$ cat src/rtl/conv1d_layer_pkg.sv
// Shared types and helpers for the streaming 1-D convolution layer.
// Holds the FSM state encoding, the word type and the saturation/address-width helpers.
package conv1d_layer_pkg;

    localparam int unsigned WORD_SIZE = 16;
    // Wide enough to carry any accumulator of this layer into saturation.
    localparam int unsigned SAT_W = 64;

    typedef logic signed [WORD_SIZE-1:0] word_t;

    typedef enum logic [1:0] {
        StIdle,
        StLoad,
        StMac,
        StOut
    } state_e;

    // Width of the word_addr field: kernel weights plus one bias slot.
    function automatic int unsigned word_addr_w(input int unsigned kernel_words);
        return $clog2(kernel_words + 1);
    endfunction

    // Width of the mem_index field: index 0 is reserved, kernels start at 1.
    function automatic int unsigned mem_index_w(input int unsigned n_conv);
        return $clog2(n_conv + 1);
    endfunction

    function automatic logic signed [SAT_W-1:0] saturate(input logic signed [SAT_W-1:0] v,
                                                         input int unsigned ws);
        logic signed [SAT_W-1:0] hi;
        logic signed [SAT_W-1:0] lo;
        hi = (64'sd1 <<< (ws - 1)) - 64'sd1;
        lo = -hi - 64'sd1;
        if (v > hi) begin
            return hi;
        end else if (v < lo) begin
            return lo;
        end
        return v;
    endfunction

endpackage

$ cat src/rtl/conv_kernel_mac.sv
// One convolution kernel: weight/bias RAM, sequential multiply-accumulate and
// saturated result register.
module conv_kernel_mac
    import conv1d_layer_pkg::*;
#(
    parameter int unsigned WORD_SIZE    = 16,
    parameter int unsigned N_SIZE       = 0,
    parameter int unsigned KERNEL_WORDS = 6,
    parameter int unsigned AW           = word_addr_w(KERNEL_WORDS)
) (
    input  logic                 clk_i,
    input  logic                 reset_n_i,
    input  logic                 we_i,
    input  logic [AW-1:0]        waddr_i,
    input  logic [WORD_SIZE-1:0] wdata_i,
    input  logic                 clear_i,
    input  logic                 en_i,
    input  logic                 last_i,
    input  logic [AW-1:0]        idx_i,
    input  logic [WORD_SIZE-1:0] win_i,
    output logic [WORD_SIZE-1:0] result_o
);

    localparam int unsigned ACC_W = 2 * WORD_SIZE + $clog2(KERNEL_WORDS + 1) + N_SIZE;
    localparam logic [AW-1:0] BiasAddr = AW'(KERNEL_WORDS);

    logic [WORD_SIZE-1:0]        mem_q [KERNEL_WORDS+1];
    logic signed [2*WORD_SIZE-1:0] prod;
    logic signed [ACC_W-1:0]     bias_acc;
    logic signed [ACC_W-1:0]     acc_q;
    logic signed [ACC_W-1:0]     acc_next;
    logic signed [ACC_W-1:0]     acc_shift;
    logic signed [SAT_W-1:0]     sat_val;
    logic [WORD_SIZE-1:0]        result_q;

    // Weight memory has no reset; it keeps its contents across frame aborts.
    always_ff @(posedge clk_i) begin
        if (we_i && (waddr_i <= BiasAddr)) begin
            mem_q[waddr_i] <= wdata_i;
        end
    end

    always_comb begin
        prod      = $signed(mem_q[idx_i]) * $signed(win_i);
        bias_acc  = ACC_W'($signed(mem_q[BiasAddr])) <<< N_SIZE;
        acc_next  = acc_q + ACC_W'(prod);
        acc_shift = acc_next >>> N_SIZE;
        sat_val   = saturate(SAT_W'(acc_shift), WORD_SIZE);
    end

    always_ff @(posedge clk_i or negedge reset_n_i) begin
        if (!reset_n_i) begin
            acc_q    <= '0;
            result_q <= '0;
        end else begin
            if (clear_i) begin
                acc_q <= bias_acc;
            end else if (en_i) begin
                acc_q <= acc_next;
            end
            // The final product is folded in on the same edge the result is captured.
            if (last_i) begin
                result_q <= sat_val[WORD_SIZE-1:0];
            end
        end
    end

    assign result_o = result_q;

endmodule

$ cat src/rtl/conv1d_layer.sv
// Streaming 1-D convolution layer: frame FSM, row window shift register and
// valid/ready handshakes around N_CONVOLUTIONS kernel MAC units.
module conv1d_layer
    import conv1d_layer_pkg::*;
#(
    parameter int unsigned INPUT_LAYER_HEIGHT = 5,
    parameter int unsigned KERNEL_HEIGHT      = 3,
    parameter int unsigned KERNEL_WIDTH       = 2,
    parameter int unsigned WORD_SIZE          = 16,
    parameter int unsigned N_SIZE             = 0,
    parameter int unsigned LAYER_NUMBER       = 1,
    parameter int unsigned N_CONVOLUTIONS     = 1,
    localparam int unsigned ADDR_W = mem_index_w(N_CONVOLUTIONS) +
                                     word_addr_w(KERNEL_HEIGHT * KERNEL_WIDTH)
) (
    input  logic                                clk_i,
    input  logic                                reset_n_i,
    input  logic                                start_i,
    input  logic                                valid_i,
    output logic                                yumi_o,
    input  logic [WORD_SIZE-1:0]                data_i,
    output logic                                valid_o,
    input  logic                                ready_i,
    output logic [N_CONVOLUTIONS*WORD_SIZE-1:0] data_o,
    input  logic                                wen_i,
    input  logic [ADDR_W-1:0]                   mem_addr_i,
    input  logic [WORD_SIZE-1:0]                mem_data_i
);

    localparam int unsigned KWORDS = KERNEL_HEIGHT * KERNEL_WIDTH;
    localparam int unsigned AW     = word_addr_w(KWORDS);
    localparam int unsigned IW     = mem_index_w(N_CONVOLUTIONS);
    localparam int unsigned N_OUT  = INPUT_LAYER_HEIGHT - KERNEL_HEIGHT + 1;
    localparam int unsigned RW     = $clog2(N_OUT + 1);

    state_e               state_q, state_d;
    logic [AW-1:0]        need_q, need_d;
    logic [RW-1:0]        rows_q, rows_d;
    logic [AW-1:0]        idx_q, idx_d;
    logic [WORD_SIZE-1:0] window_q [KWORDS];
    logic                 mac_clear;
    logic                 mac_en;
    logic                 mac_last;
    logic [IW-1:0]        mem_index;
    logic [AW-1:0]        word_addr;
    logic [WORD_SIZE-1:0] win_word;

    assign mem_index = mem_addr_i[ADDR_W-1 -: IW];
    assign word_addr = mem_addr_i[AW-1:0];
    assign win_word  = window_q[idx_q];
    assign valid_o   = (state_q == StOut);

    always_comb begin
        state_d   = state_q;
        need_d    = need_q;
        rows_d    = rows_q;
        idx_d     = idx_q;
        yumi_o    = 1'b0;
        mac_clear = 1'b0;
        mac_en    = 1'b0;
        mac_last  = 1'b0;
        unique case (state_q)
            StIdle: begin
                if (start_i) begin
                    state_d = StLoad;
                    need_d  = AW'(KWORDS);
                    rows_d  = '0;
                end
            end
            StLoad: begin
                yumi_o = valid_i;
                if (valid_i) begin
                    need_d = need_q - AW'(1);
                    if (need_q == AW'(1)) begin
                        state_d   = StMac;
                        idx_d     = '0;
                        mac_clear = 1'b1;
                    end
                end
            end
            StMac: begin
                mac_en = 1'b1;
                idx_d  = idx_q + AW'(1);
                if (idx_q == AW'(KWORDS - 1)) begin
                    mac_last = 1'b1;
                    state_d  = StOut;
                end
            end
            StOut: begin
                if (ready_i) begin
                    rows_d = rows_q + RW'(1);
                    if (rows_q == RW'(N_OUT - 1)) begin
                        state_d = StIdle;
                    end else begin
                        // Later vectors only need one fresh row in the window.
                        state_d = StLoad;
                        need_d  = AW'(KERNEL_WIDTH);
                    end
                end
            end
            default: state_d = StIdle;
        endcase
    end

    always_ff @(posedge clk_i or negedge reset_n_i) begin
        if (!reset_n_i) begin
            state_q <= StIdle;
            need_q  <= '0;
            rows_q  <= '0;
            idx_q   <= '0;
        end else begin
            state_q <= state_d;
            need_q  <= need_d;
            rows_q  <= rows_d;
            idx_q   <= idx_d;
        end
    end

    // Oldest word sits at index 0, so window index matches weight word_addr.
    always_ff @(posedge clk_i or negedge reset_n_i) begin
        if (!reset_n_i) begin
            for (int i = 0; i < KWORDS; i++) begin
                window_q[i] <= '0;
            end
        end else if (yumi_o) begin
            for (int i = 0; i < KWORDS - 1; i++) begin
                window_q[i] <= window_q[i+1];
            end
            window_q[KWORDS-1] <= data_i;
        end
    end

    for (genvar c = 0; c < N_CONVOLUTIONS; c++) begin : g_kernel
        logic                 we;
        logic [WORD_SIZE-1:0] result;

        assign we = wen_i && (mem_index == IW'(c + 1));

        conv_kernel_mac #(
            .WORD_SIZE    (WORD_SIZE),
            .N_SIZE       (N_SIZE),
            .KERNEL_WORDS (KWORDS),
            .AW           (AW)
        ) u_mac (
            .clk_i     (clk_i),
            .reset_n_i (reset_n_i),
            .we_i      (we),
            .waddr_i   (word_addr),
            .wdata_i   (mem_data_i),
            .clear_i   (mac_clear),
            .en_i      (mac_en),
            .last_i    (mac_last),
            .idx_i     (idx_q),
            .win_i     (win_word),
            .result_o  (result)
        );

        assign data_o[c*WORD_SIZE +: WORD_SIZE] = result;
    end

endmodule

$ cat config.mk
export PLATFORM = ihp-sg13g2
export DESIGN_NAME = conv1d_layer
export DESIGN_NICKNAME = d
export VERILOG_FILES = /design/src/rtl/conv1d_layer_pkg.sv /design/src/rtl/conv_kernel_mac.sv /design/src/rtl/conv1d_layer.sv
export SDC_FILE = /design/constraint.sdc
export NUM_CORES = 1
export LEC_CHECK = 0
export BUFFER_PORTS_ARGS = -buffer_cell sg13g2_buf_4
export CAP_MARGIN = 20
export CELL_PAD_IN_SITES_DETAIL_PLACEMENT = 1
export CELL_PAD_IN_SITES_GLOBAL_PLACEMENT = 1
export CORE_UTILIZATION = 40
export DETAILED_ROUTE_END_ITERATION = 16
export HOLD_SLACK_MARGIN = 0.06
export PLACE_DENSITY_LB_ADDON = 0.25
export RECOVER_POWER = 50
export SLEW_MARGIN = 30
export SYNTH_ARGS = -nofsm -noshare
export SYNTH_HDL_FRONTEND = slang
export SYNTH_HIERARCHICAL = 1
export SYNTH_SLANG_ARGS = --single-unit
$ cat constraint.sdc
create_clock -name clk_i -period 5 [get_ports clk_i]
set_input_delay 0.5 -clock clk_i [delete_from_list [all_inputs] [get_ports clk_i]]
set_output_delay 0.5 -clock clk_i [all_outputs]
set_load 0.01 [all_outputs]
# ---- Yosys cells after proc, flatten, opt, wreduce, memory -nomap -nowiden
# Memories as Yosys holds them, arrays and structs flattened.
# Index checks and enable logic that the tools add are counted.
dict set report totals {
  mem_count 1
  wordCells 83
  mem_bits_ro 0
  latch_bits 0
  reg_bits 157
  input_bits 42
  ramBits 112
  out_inout_bits 18
}
dict set report op_classes {
  mul 1
  addsub 4
  n_shift 0
  order_cmp 4
  n_bitwise 1
  n_eq_ne 12
  reduce_logical 11
  n_mux 37
  div 0
}
# memory depth word_bits rd rd_ports_with_merged_regs wr line
set mem_list {}
lappend mem_list {{g_kernel[0].u_mac.mem_q} 7 16 2 0 1 conv_kernel_mac.sv:27} ;# logic [WORD_SIZE-1:0] mem_q [KERNEL_WORDS+1];
# op count
set op_table {}
lappend op_table {{$mux W16} 5}
lappend op_table {{$mux W35} 2}
lappend op_table {{$bmux W16 S3} 1}
lappend op_table {{$add A35 B32 Y35} 1}
lappend op_table {{$gt A35 B16 Y1 const B} 1}
lappend op_table {{$lt A35 B16 Y1 const B} 1}
lappend op_table {{$mul A16 B16 Y32} 1}
lappend op_table {{$mux W3} 6}
lappend op_table {{$mux W2} 7}
lappend op_table {{$mux W1} 12}
lappend op_table {{$ne A2 B2 Y1 const B} 5}
lappend op_table {{$reduce_and A5 Y1} 2}
lappend op_table {{$pmux W3 S3} 1}
lappend op_table {{$pmux W2 S4} 1}
lappend op_table {{$eq A2 B2 Y1 const B} 3}
lappend op_table {{$pmux W3 S2} 1}
lappend op_table {{$reduce_and A3 Y1} 2}
lappend op_table {{$reduce_bool A2 Y1} 3}
lappend op_table {{$ge A4 B4 Y1 const B} 1}
lappend op_table {{$not A3 Y4} 1}
lappend op_table {{$pmux W2 S2} 1}
lappend op_table {{$add A3 B1 Y3 const B} 1}
lappend op_table {{$eq A3 B1 Y1 const B} 1}
lappend op_table {{$eq A3 B3 Y1 const B} 1}
lappend op_table {{other kinds (8)} 9}

# ---- Depth between registers and ports, before layout
# Gate-level depths: netlist of the first run.
dict set report depth {
  ltp_word 10
  ltp_mapped 49
  depth_no_buf 34
}

# ---- Hierarchy
# The synthesis of the first run kept the hierarchy.
# module seq_area_each_um2 area_each_um2 cells_per_inst n_inst
set by_module_without_submodules {}
lappend by_module_without_submodules {conv_kernel_mac 7985.2 49123.9 4030 1}
lappend by_module_without_submodules {conv1d_layer 5192.8 8911.9 369 1}

# ---- Least setup slack after synthesis of the first run
# No wires, ideal clock.
dict set report synth_path {
  kind {reg2reg}
  from {reg idx_q[0]}
  to {reg g_kernel[0].u_mac.result_q[10]}
  setup_ps 138
  t_required_ps 4862
  path_stages_with_launch 50
  setup_slack_ps -165
  path_buffers 17
  arrival_time_ps 5027
  period_less_slack_ps 5165
  cell_sequence {dfrbpq_1 buf_8 buf_4 mux4_1 nand2_1 o21ai_1 buf_2 inv_1 or4_1 buf_1 a21o_1 nand3_1 buf_1 nand2_1 a221oi_1 buf_2 nand3b_1 and4_1 [... 14 more ...] buf_2 o21ai_1 buf_4 a21o_2 a21oi_2 o21ai_1 a21oi_2 o21ai_1 o21ai_1 buf_4 buf_8 o21ai_1 a21o_1 nand3_1 a21oi_2 buf_8 buf_16 a221oi_1}
}
dict set report synth_between {
  elab_chain_len 10
  elab_cells_between_ends 16
  cone_classes {1 x add/sub; 1 x mul; 2 x order compare; 1 x eq/ne; 9 x mux; 1 x bitwise; 1 x memory}
}
# element line
set synth_rtl {}
lappend synth_rtl {{from (decl)} conv1d_layer.sv:39} ;# logic [AW-1:0] idx_q, idx_d;
lappend synth_rtl {{from (signal assigned)} conv1d_layer.sv:115} ;# idx_q <= idx_d;
lappend synth_rtl {{$not A3 Y4 (implied by the code) (*)} conv1d_layer.sv:50} ;# assign win_word = window_q[idx_q];
lappend synth_rtl {{$bmux W16 S3 (*)} conv1d_layer.sv:50}
lappend synth_rtl {{$mux W16 (implied by the code) (*) (2 in a row)} conv1d_layer.sv:50}
lappend synth_rtl {{net win_word[5]} conv1d_layer.sv:46} ;# logic [WORD_SIZE-1:0] win_word;
lappend synth_rtl {{$mul A16 B16 Y32 (*)} conv_kernel_mac.sv:44} ;# prod = $signed(mem_q[idx_i]) * $signed(win_i);
lappend synth_rtl {{$add A35 B32 Y35 (*)} conv_kernel_mac.sv:46} ;# acc_next = acc_q + ACC_W'(prod);
lappend synth_rtl {{$lt A35 B16 Y1} conv1d_layer_pkg.sv:36} ;# end else if (v < lo) begin
lappend synth_rtl {{$mux W1} conv1d_layer_pkg.sv:36}
lappend synth_rtl {{$mux W1} conv1d_layer_pkg.sv:34} ;# if (v > hi) begin
lappend synth_rtl {{$mux W16 (*)} conv1d_layer_pkg.sv:39} ;# return v;
lappend synth_rtl {{to (signal assigned)} conv_kernel_mac.sv:63} ;# result_q <= sat_val[WORD_SIZE-1:0];
lappend synth_rtl {{to (decl)} conv_kernel_mac.sv:34} ;# logic [WORD_SIZE-1:0] result_q;
# The timed path passes the listed nets; every way through them passes the cells marked *. The select of a mux whose other input is x is not followed.
# A chain may end at the register's enable or synchronous reset.

# ---- Worst setup path in the final report of the first run
dict set report layout_path {
  from {reg idx_q[0]}
  to {reg g_kernel[0].u_mac.acc_q[34]}
}
dict set report layout_between {
  elab_chain_len 8
  elab_cells_between_ends 9
  cone_classes {1 x add/sub; 1 x mul; 5 x mux; 1 x bitwise; 1 x memory}
}
# element line
set layout_rtl {}
lappend layout_rtl {{$not A3 Y4 (implied by the code)} conv1d_layer.sv:50}
lappend layout_rtl {{$bmux W16 S3} conv1d_layer.sv:50}
lappend layout_rtl {{$mux W16 (implied by the code) (2 in a row)} conv1d_layer.sv:50}
lappend layout_rtl {{$mul A16 B16 Y32 (*)} conv_kernel_mac.sv:44}
lappend layout_rtl {{$add A35 B32 Y35 (*)} conv_kernel_mac.sv:46}
lappend layout_rtl {{$mux W35 (*)} conv_kernel_mac.sv:58} ;# end else if (en_i) begin
lappend layout_rtl {{$mux W35 (*)} conv_kernel_mac.sv:56} ;# if (clear_i) begin
lappend layout_rtl {{to (signal assigned)} conv_kernel_mac.sv:57} ;# acc_q <= bias_acc;
lappend layout_rtl {{to (signal assigned)} conv_kernel_mac.sv:59} ;# acc_q <= acc_next;
lappend layout_rtl {{to (decl)} conv_kernel_mac.sv:30} ;# logic signed [ACC_W-1:0] acc_q;
# Every way passes the cells marked *; elsewhere a longest branch is shown, timed or not. The select of a mux whose other input is x is not followed.

==> summary.txt, run 1 <==
Run status
  – Outcome: finished with violations
  – Failing checks: setup timing

Synth
  – Mean Syn Cell Area: 13.19 um^2
  – Cell count after synthesis: 4399
  – Commonest cells in the synthesized netlist: 453 x o21ai_1, 407 x nand2_1, 384 x xnor2_1, 323 x buf_1, 305 x a21oi_1
  – Distinct cells, synth: 42
  – Syn Std Cell Area: 58040 um^2
  – #FFs+latches synth: 269
  – Yosys warnings: 4
  – Share of the synthesized area in the top cell type: 0.2271
  – Largest cells by area after synthesis: dfrbpq_1 23%, xnor2_1 9.6%, mux2_1 8.8%, o21ai_1 7.1%, nand2_1 5.1%
  – Synth area leader: dfrbpq_1
  – Register area share after synthesis: 0.2271
  – Dominant synthesized flop cell: dfrbpq_1
  – Most frequent cell after synthesis: o21ai_1

Global route
  – Largest net degree at the start of global routing: 9
  – Gr usage total: 0.1257
  – First-pass GRT wire length: 261800 um
  – Vias in the first global route: 37.48k
  – Antenna violations before repair: 0
  – Grt ovf: 0

Timing
  – Worst slew pin tran: 0.3514 ns
  – PnR worst setup slack: -0.9032 ns
  – Max-fanout violation count: 0
  – Final Hold Viols: 0
  – Max frequency: 169.4 MHz
  – Final setup violation count: 24
  – RSZ-0062 raised after global routing: true
  – Relative slew slack: 0.8598
  – Slew Limit Fails: 0
  – Min Clock Period, post-route: 5.903 ns
  – Clock Skew: 0.01464 ns
  – Final Cycle Share: 1.181

Placement
  – Place WS: -0.9403 ns
  – Routability congestion estimate: 0.5376
  – Final HPWL from detailed placement: 139400 um
  – Input/output buffers: 59
  – Dpl cell area: 68790 um^2

Critical path
  – Data required, critical path: 5.16 ns
  – Worst EP arrival: 6.06 ns
  – Buf/Inv on CP: 18
  – Critical path class: register to register
  – Critical-path top delay cell: dfrbpq_2
  – Startpoint types: register
  – Crit path max fanout: 8
  – Endpoint class of the critical path: register
  – Worst path top cell family by delay: compound AO/OA/AOI/OAI gates
  – Max incr delay on CP: 0.24 ns

Floorplan
  – N_taps: 0
  – Die Y: 415.9 um
  – Initial Utilization: 0.4034
  – DIE WIDTH: 415.9 um
  – Core Area: 143900 um^2
  – Die area: 173000 um^2
  – IO Count: 60
  – Row count: 100

Clocking
  – Root buffer cell: buf_16
  – Clk buf depth: 3
  – Clock latency on the worst-skew pair: 0.29 ns
  – CTS H-tree depth: 3
  – CTS tree: done
  – CTS Sinks: 269
  – Hold buffer count at cts: 0
  – CTS clk-pin slew, worst paths: 0.03 ns
  – CTS Buf Count: 43

Route
  – Final WL: 177900 um
  – DR vias: 38.30k
  – Drt wl/cell: 28.86 um
  – Vias per inst: 6.212
  – Iter 0 DRT Violations: 2626
  – Routed Antenna Nets: 0
  – Drt drc: 0
  – Pre-antenna DRT Iters: 5

Job
  – Max-Cap Viols: 0

Layout
  – N_diodes: 0
  – Area Growth Syn to Fin: 29.43%
  – Share of post-route cells with drive strength above 1: 0.1208
  – Layout net count: 6201
  – Final Cell Area: 75120 um^2

Hold path
  – Hold Crit Class: register to register
state kept, by name, summed over array words and instances (netlist names):
register                 flops
g_kernel.u_mac/mem_q       112
window_q                    96
g_kernel.u_mac/acc_q        35
g_kernel.u_mac/result_o     16
idx_q                        3
need_q                       3
rows_q                       2
state_q                      2
what timing repair did:
item	CTS	global route
gates resized for setup	195	186
setup endpoints to repair	25	30
pin swaps	239	215
setup buffers	163	142
cells by family (layout without fill, tap and decap cells):
logic type	count (synthesis)	after routing	synth area share
compound gates	1171	1171	0.2094
buf+inv	679	2334	0.1148
mux	294	294	0.09639
xor+xnor	500	500	0.1251
simple gates	1485	1485	0.2271
other cells	1	112	0.0001251
flops	269	269	0.2271
final timing paths:
| kind | start | endpoint | slack, ns | cells past startpoint |
|---|---|---|---|---|
| worst max-delay path | idx_q[0] | g_kernel[0].u_mac/acc_q[34] | -0.90 | 48 |
| worst min-delay path | g_kernel[0].u_mac/result_o[3] | g_kernel[0].u_mac/result_o[3] | 0.30 | 2 |
| worst max register to register | idx_q[0] | g_kernel[0].u_mac/acc_q[34] | -0.90 | 48 |
| worst min register to register | g_kernel[0].u_mac/result_o[3] | g_kernel[0].u_mac/result_o[3] | 0.30 | 2 |
| max in group asynchronous | reset_n_i | window_q[76] | 3.33 | 6 |
| min in group asynchronous | reset_n_i | window_q[1] | 0.52 | 1 |
tightest hold or removal path, stage by stage (launching register included):
cell and delay [ns]:
dfrbpq_1 0.17, inv_1 0.03, a221oi_1 0.06
placed cells by master (no fill, tap or decap), types with 121 or more instances in the layout:
cell and instances:
a21o_1 121, a21oi_1 255, a221oi_1 145, a22oi_1 134
buf_1 1632, buf_2 290, dfrbpq_1 266, mux2_1 276
nand2_1 384, nand3_1 150, nor2_1 279, o21ai_1 453
xnor2_1 384
stage by stage:
stage | hold slack [ns] | std cells | TNS (ns) | util
5_1_grt | 0.3224 | 6165 | -26.48 | 0.5221
3_3_place_gp | 0.2977 | 5826 | -13.13 | 0.4781
6_report | 0.2980 | 6165 | -16.60 | 0.5221
4_1_cts | 0.3102 | 6037 | -9.206 | 0.5086
3_5_place_dp | 0.3023 | 5826 | -16.64 | 0.4781
2_1_floorplan | 0.2697 | 4510 | 0 | -
metal layers:
| layer | wire, um | GRT usage | vias to the layer above |
|---|---|---|---|
| Metal3 | 68300 | 0.1767 | 1499 |
| Metal1 | - | - | 18910 |
| Metal2 | 95850 | 0.3311 | 17860 |
| Metal5 | 552 | 0.001560 | - |
| Metal4 | 13250 | 0.008614 | 27 |
layout make-up:
cell class                      count  area, um^2
Clock inverter                      2       12.70
Timing Repair Buffer             2164       19410
Sequential cell                   269       13180
Clock buffer                       49        2223
Inverter                          119       676.8
Fill cell                       10820       68760
Multi-Input combinational cell   3450       38800
Tie cell                          112       812.9
Power of run 1 is left out: the tool's default activity adds up to more than one toggle a clock period on the data nets, which glitch-free logic cannot reach.
==> run 2: changes to the inputs <==
--- a/config.mk
+++ b/config.mk
@@ -5,12 +5,12 @@
 export SDC_FILE = /design/constraint.sdc
 export NUM_CORES = 1
 export LEC_CHECK = 0
-export BUFFER_PORTS_ARGS = -buffer_cell sg13g2_buf_4
 export CAP_MARGIN = 20
 export CELL_PAD_IN_SITES_DETAIL_PLACEMENT = 1
 export CELL_PAD_IN_SITES_GLOBAL_PLACEMENT = 1
 export CORE_UTILIZATION = 40
 export DETAILED_ROUTE_END_ITERATION = 16
+export DONT_BUFFER_PORTS = 1
 export HOLD_SLACK_MARGIN = 0.06
 export PLACE_DENSITY_LB_ADDON = 0.25
 export RECOVER_POWER = 50
==> run 2 against run 1 <==
Critical path type unchanged. Highest routed layer unchanged. Non-clock buffer count shrank 138. The flow still finishes with violations (setup timing). Critical path depth is 3 lower. Register-to-register slack better by 0.04 ns.
==> summary.txt, run 2 (synthesis gave the netlist of run 1 again) <==
Run status
  – Outcome: finished with violations
  – Failing checks: setup timing

Clocking
  – CTS clk-pin slew, worst paths: 0.03 ns
  – CTS tree: done
  – Root buffer cell: buf_16
  – CTS Buf Count: 43
  – CTS Sinks: 269
  – CTS H-tree depth: 3
  – Clk buf depth: 3
  – Clock latency on the worst-skew pair: 0.30 ns

Route
  – Metal4 wire len: 13450 um
  – Vias per inst: 6.179
  – Metal3 wire len: 67870 um
  – Pre-antenna DRT Iters: 5
  – DR vias: 37.24k
  – Iter 0 DRT Violations: 2361
  – Routed Antenna Nets: 0
  – Drt drc: 0
  – Drt wl/cell: 28.97 um
  – Final WL: 174600 um
  – Metal2 wire length: 92930 um

Critical path
  – Crit path max fanout: 8
  – CP most frequent cell: o21ai_1
  – R2r setup slk: -0.86 ns
  – Endpoint class of the critical path: register
  – Critical-path top delay cell: a221oi_1
  – Worst r2r path cells: 45
  – Worst r2r dst: g_kernel[0].u_mac/result_o[10]
  – Max incr delay on CP: 0.26 ns
  – End of the critical path: g_kernel[0].u_mac/result_o[10]
  – Reg-to-Reg Start: idx_q[0]
  – Startpoint types: register
  – Worst EP arrival: 5.99 ns
  – Critical path class: register to register
  – Data required, critical path: 5.13 ns
  – CP startpoint: idx_q[0]

Global route
  – Largest net degree at the start of global routing: 158
  – First-pass GRT wire length: 263200 um
  – Grt ovf: 0
  – Antenna violations before repair: 0
  – Gr usage total: 0.1265
  – Vias in the first global route: 37.31k

Floorplan
  – Initial Utilization: 0.4034
  – Row count: 100
  – Die area: 173000 um^2
  – IO Count: 60
  – DIE WIDTH: 415.9 um
  – Die Y: 415.9 um
  – N_taps: 0
  – Core Area: 143900 um^2

Placement
  – Input/output buffers: 0
  – Place WS: -1.001 ns
  – Final HPWL from detailed placement: 139400 um
  – Routability congestion estimate: 0.5279

Timing
  – Final Cycle Share: 1.173
  – Relative slew slack: 0.7596
  – Slew Limit Fails: 0
  – Final Hold Viols: 0
  – Final setup violation count: 25
  – Min Clock Period, post-route: 5.863 ns
  – RSZ-0062 raised after global routing: true
  – Worst slew pin tran: 0.6027 ns
  – Max frequency: 170.6 MHz
  – Hold WS: 0.3170 ns
  – Clock Skew: 0.01958 ns
  – PnR worst setup slack: -0.8627 ns
  – Max-fanout violation count: 0
  – Setup_tns: -15.91 ns

Layout
  – Max reg flops: 112
  – Share of post-route cells with drive strength above 1: 0.1057
  – Layout net count: 6063
  – Commonest cells after routing, fill and taps aside: 1574 x buf_1, 453 x o21ai_1, 393 x nand2_1
  – Largest reg by FF count: g_kernel.u_mac/mem_q
  – Area Growth Syn to Fin: 26.12%
  – Commonest non-fill, non-tap cell in the layout: buf_1
  – Fillers: 10.82k
  – N_diodes: 0
  – Largest regs: g_kernel.u_mac/mem_q x112, window_q x96, g_kernel.u_mac/acc_q x35

Hold path
  – Hold Crit Class: register to register

Job
  – Max-Cap Viols: 0
==> run 2: repair_timing <==
| item | in CTS | in global routing |
|---|---|---|
| setup buffers | 148 | 87 |
| hold buffers | 0 | 0 |
| pin swaps | 169 | 168 |
| endpoints found under the hold margin | 0 | 0 |
| setup endpoints to repair | 26 | 29 |
| resized for setup | 177 | 99 |
==> run 2: metrics by stage <==
step                cell area (um^2)    util  instances
global placement               67960  0.4724       5753
detailed placement             67960  0.4724       5753
finish                         73200  0.5088       6027
floorplan                      58880       -       4510
CTS                            72060  0.5008       5951
global route                   73200  0.5088       6027
==> run 2: layer usage <==
| layer | up-vias | share of wire | track usage |
|---|---|---|---|
| Metal5 | - | 0.0021 | 0.0002764 |
| Metal4 | 38 | 0.077 | 0.01165 |
| Metal3 | 1376 | 0.39 | 0.1818 |
| Metal2 | 17200 | 0.53 | 0.3267 |
| Metal1 | 18630 | - | - |
==> run 2: worst min path at each step <==
stage                                   start                              to  slack [ns]  cells past startpoint
4_1_cts                         mem_data_i[0]   g_kernel[0].u_mac/mem_q[6][0]        0.25                      1
2_1_floorplan   g_kernel[0].u_mac/mem_q[6][3]      g_kernel[0].u_mac/acc_q[3]        0.27                      2
3_5_place_dp   g_kernel[0].u_mac/mem_q[5][13]  g_kernel[0].u_mac/mem_q[5][13]        0.31                      1
3_3_place_gp                        rows_q[1]                       rows_q[1]        0.31                      1
6_report       g_kernel[0].u_mac/mem_q[1][15]  g_kernel[0].u_mac/mem_q[1][15]        0.32                      1
5_1_grt                         mem_data_i[3]   g_kernel[0].u_mac/mem_q[4][3]        0.25                      1
==> run 2: area by class of cell <==
cell class / count / area, um^2 / share of cell area
clock buffer: 49 / 2223 / 0.03036
clock inverter: 2 / 12.70 / 0.0001735
inverter: 119 / 667.7 / 0.009121
multi-input combinational: 3450 / 38630 / 0.5277
sequential: 269 / 13180 / 0.1800
tie: 112 / 812.9 / 0.01110
timing repair buffer: 2026 / 17680 / 0.2415
==> run 2: critical path, delay by kind of cell, from the launching register on <==
family,cells,cell delay [ns]
DFF,1,0.22
AOI/OAI and AO/OA,15,1.67
muxes,2,0.38
xor gates and xnor gates,4,0.67
buffers and inverters,14,1.51
and+or+nand+nor,10,1.23
Power of run 2 is left out for the same reason.
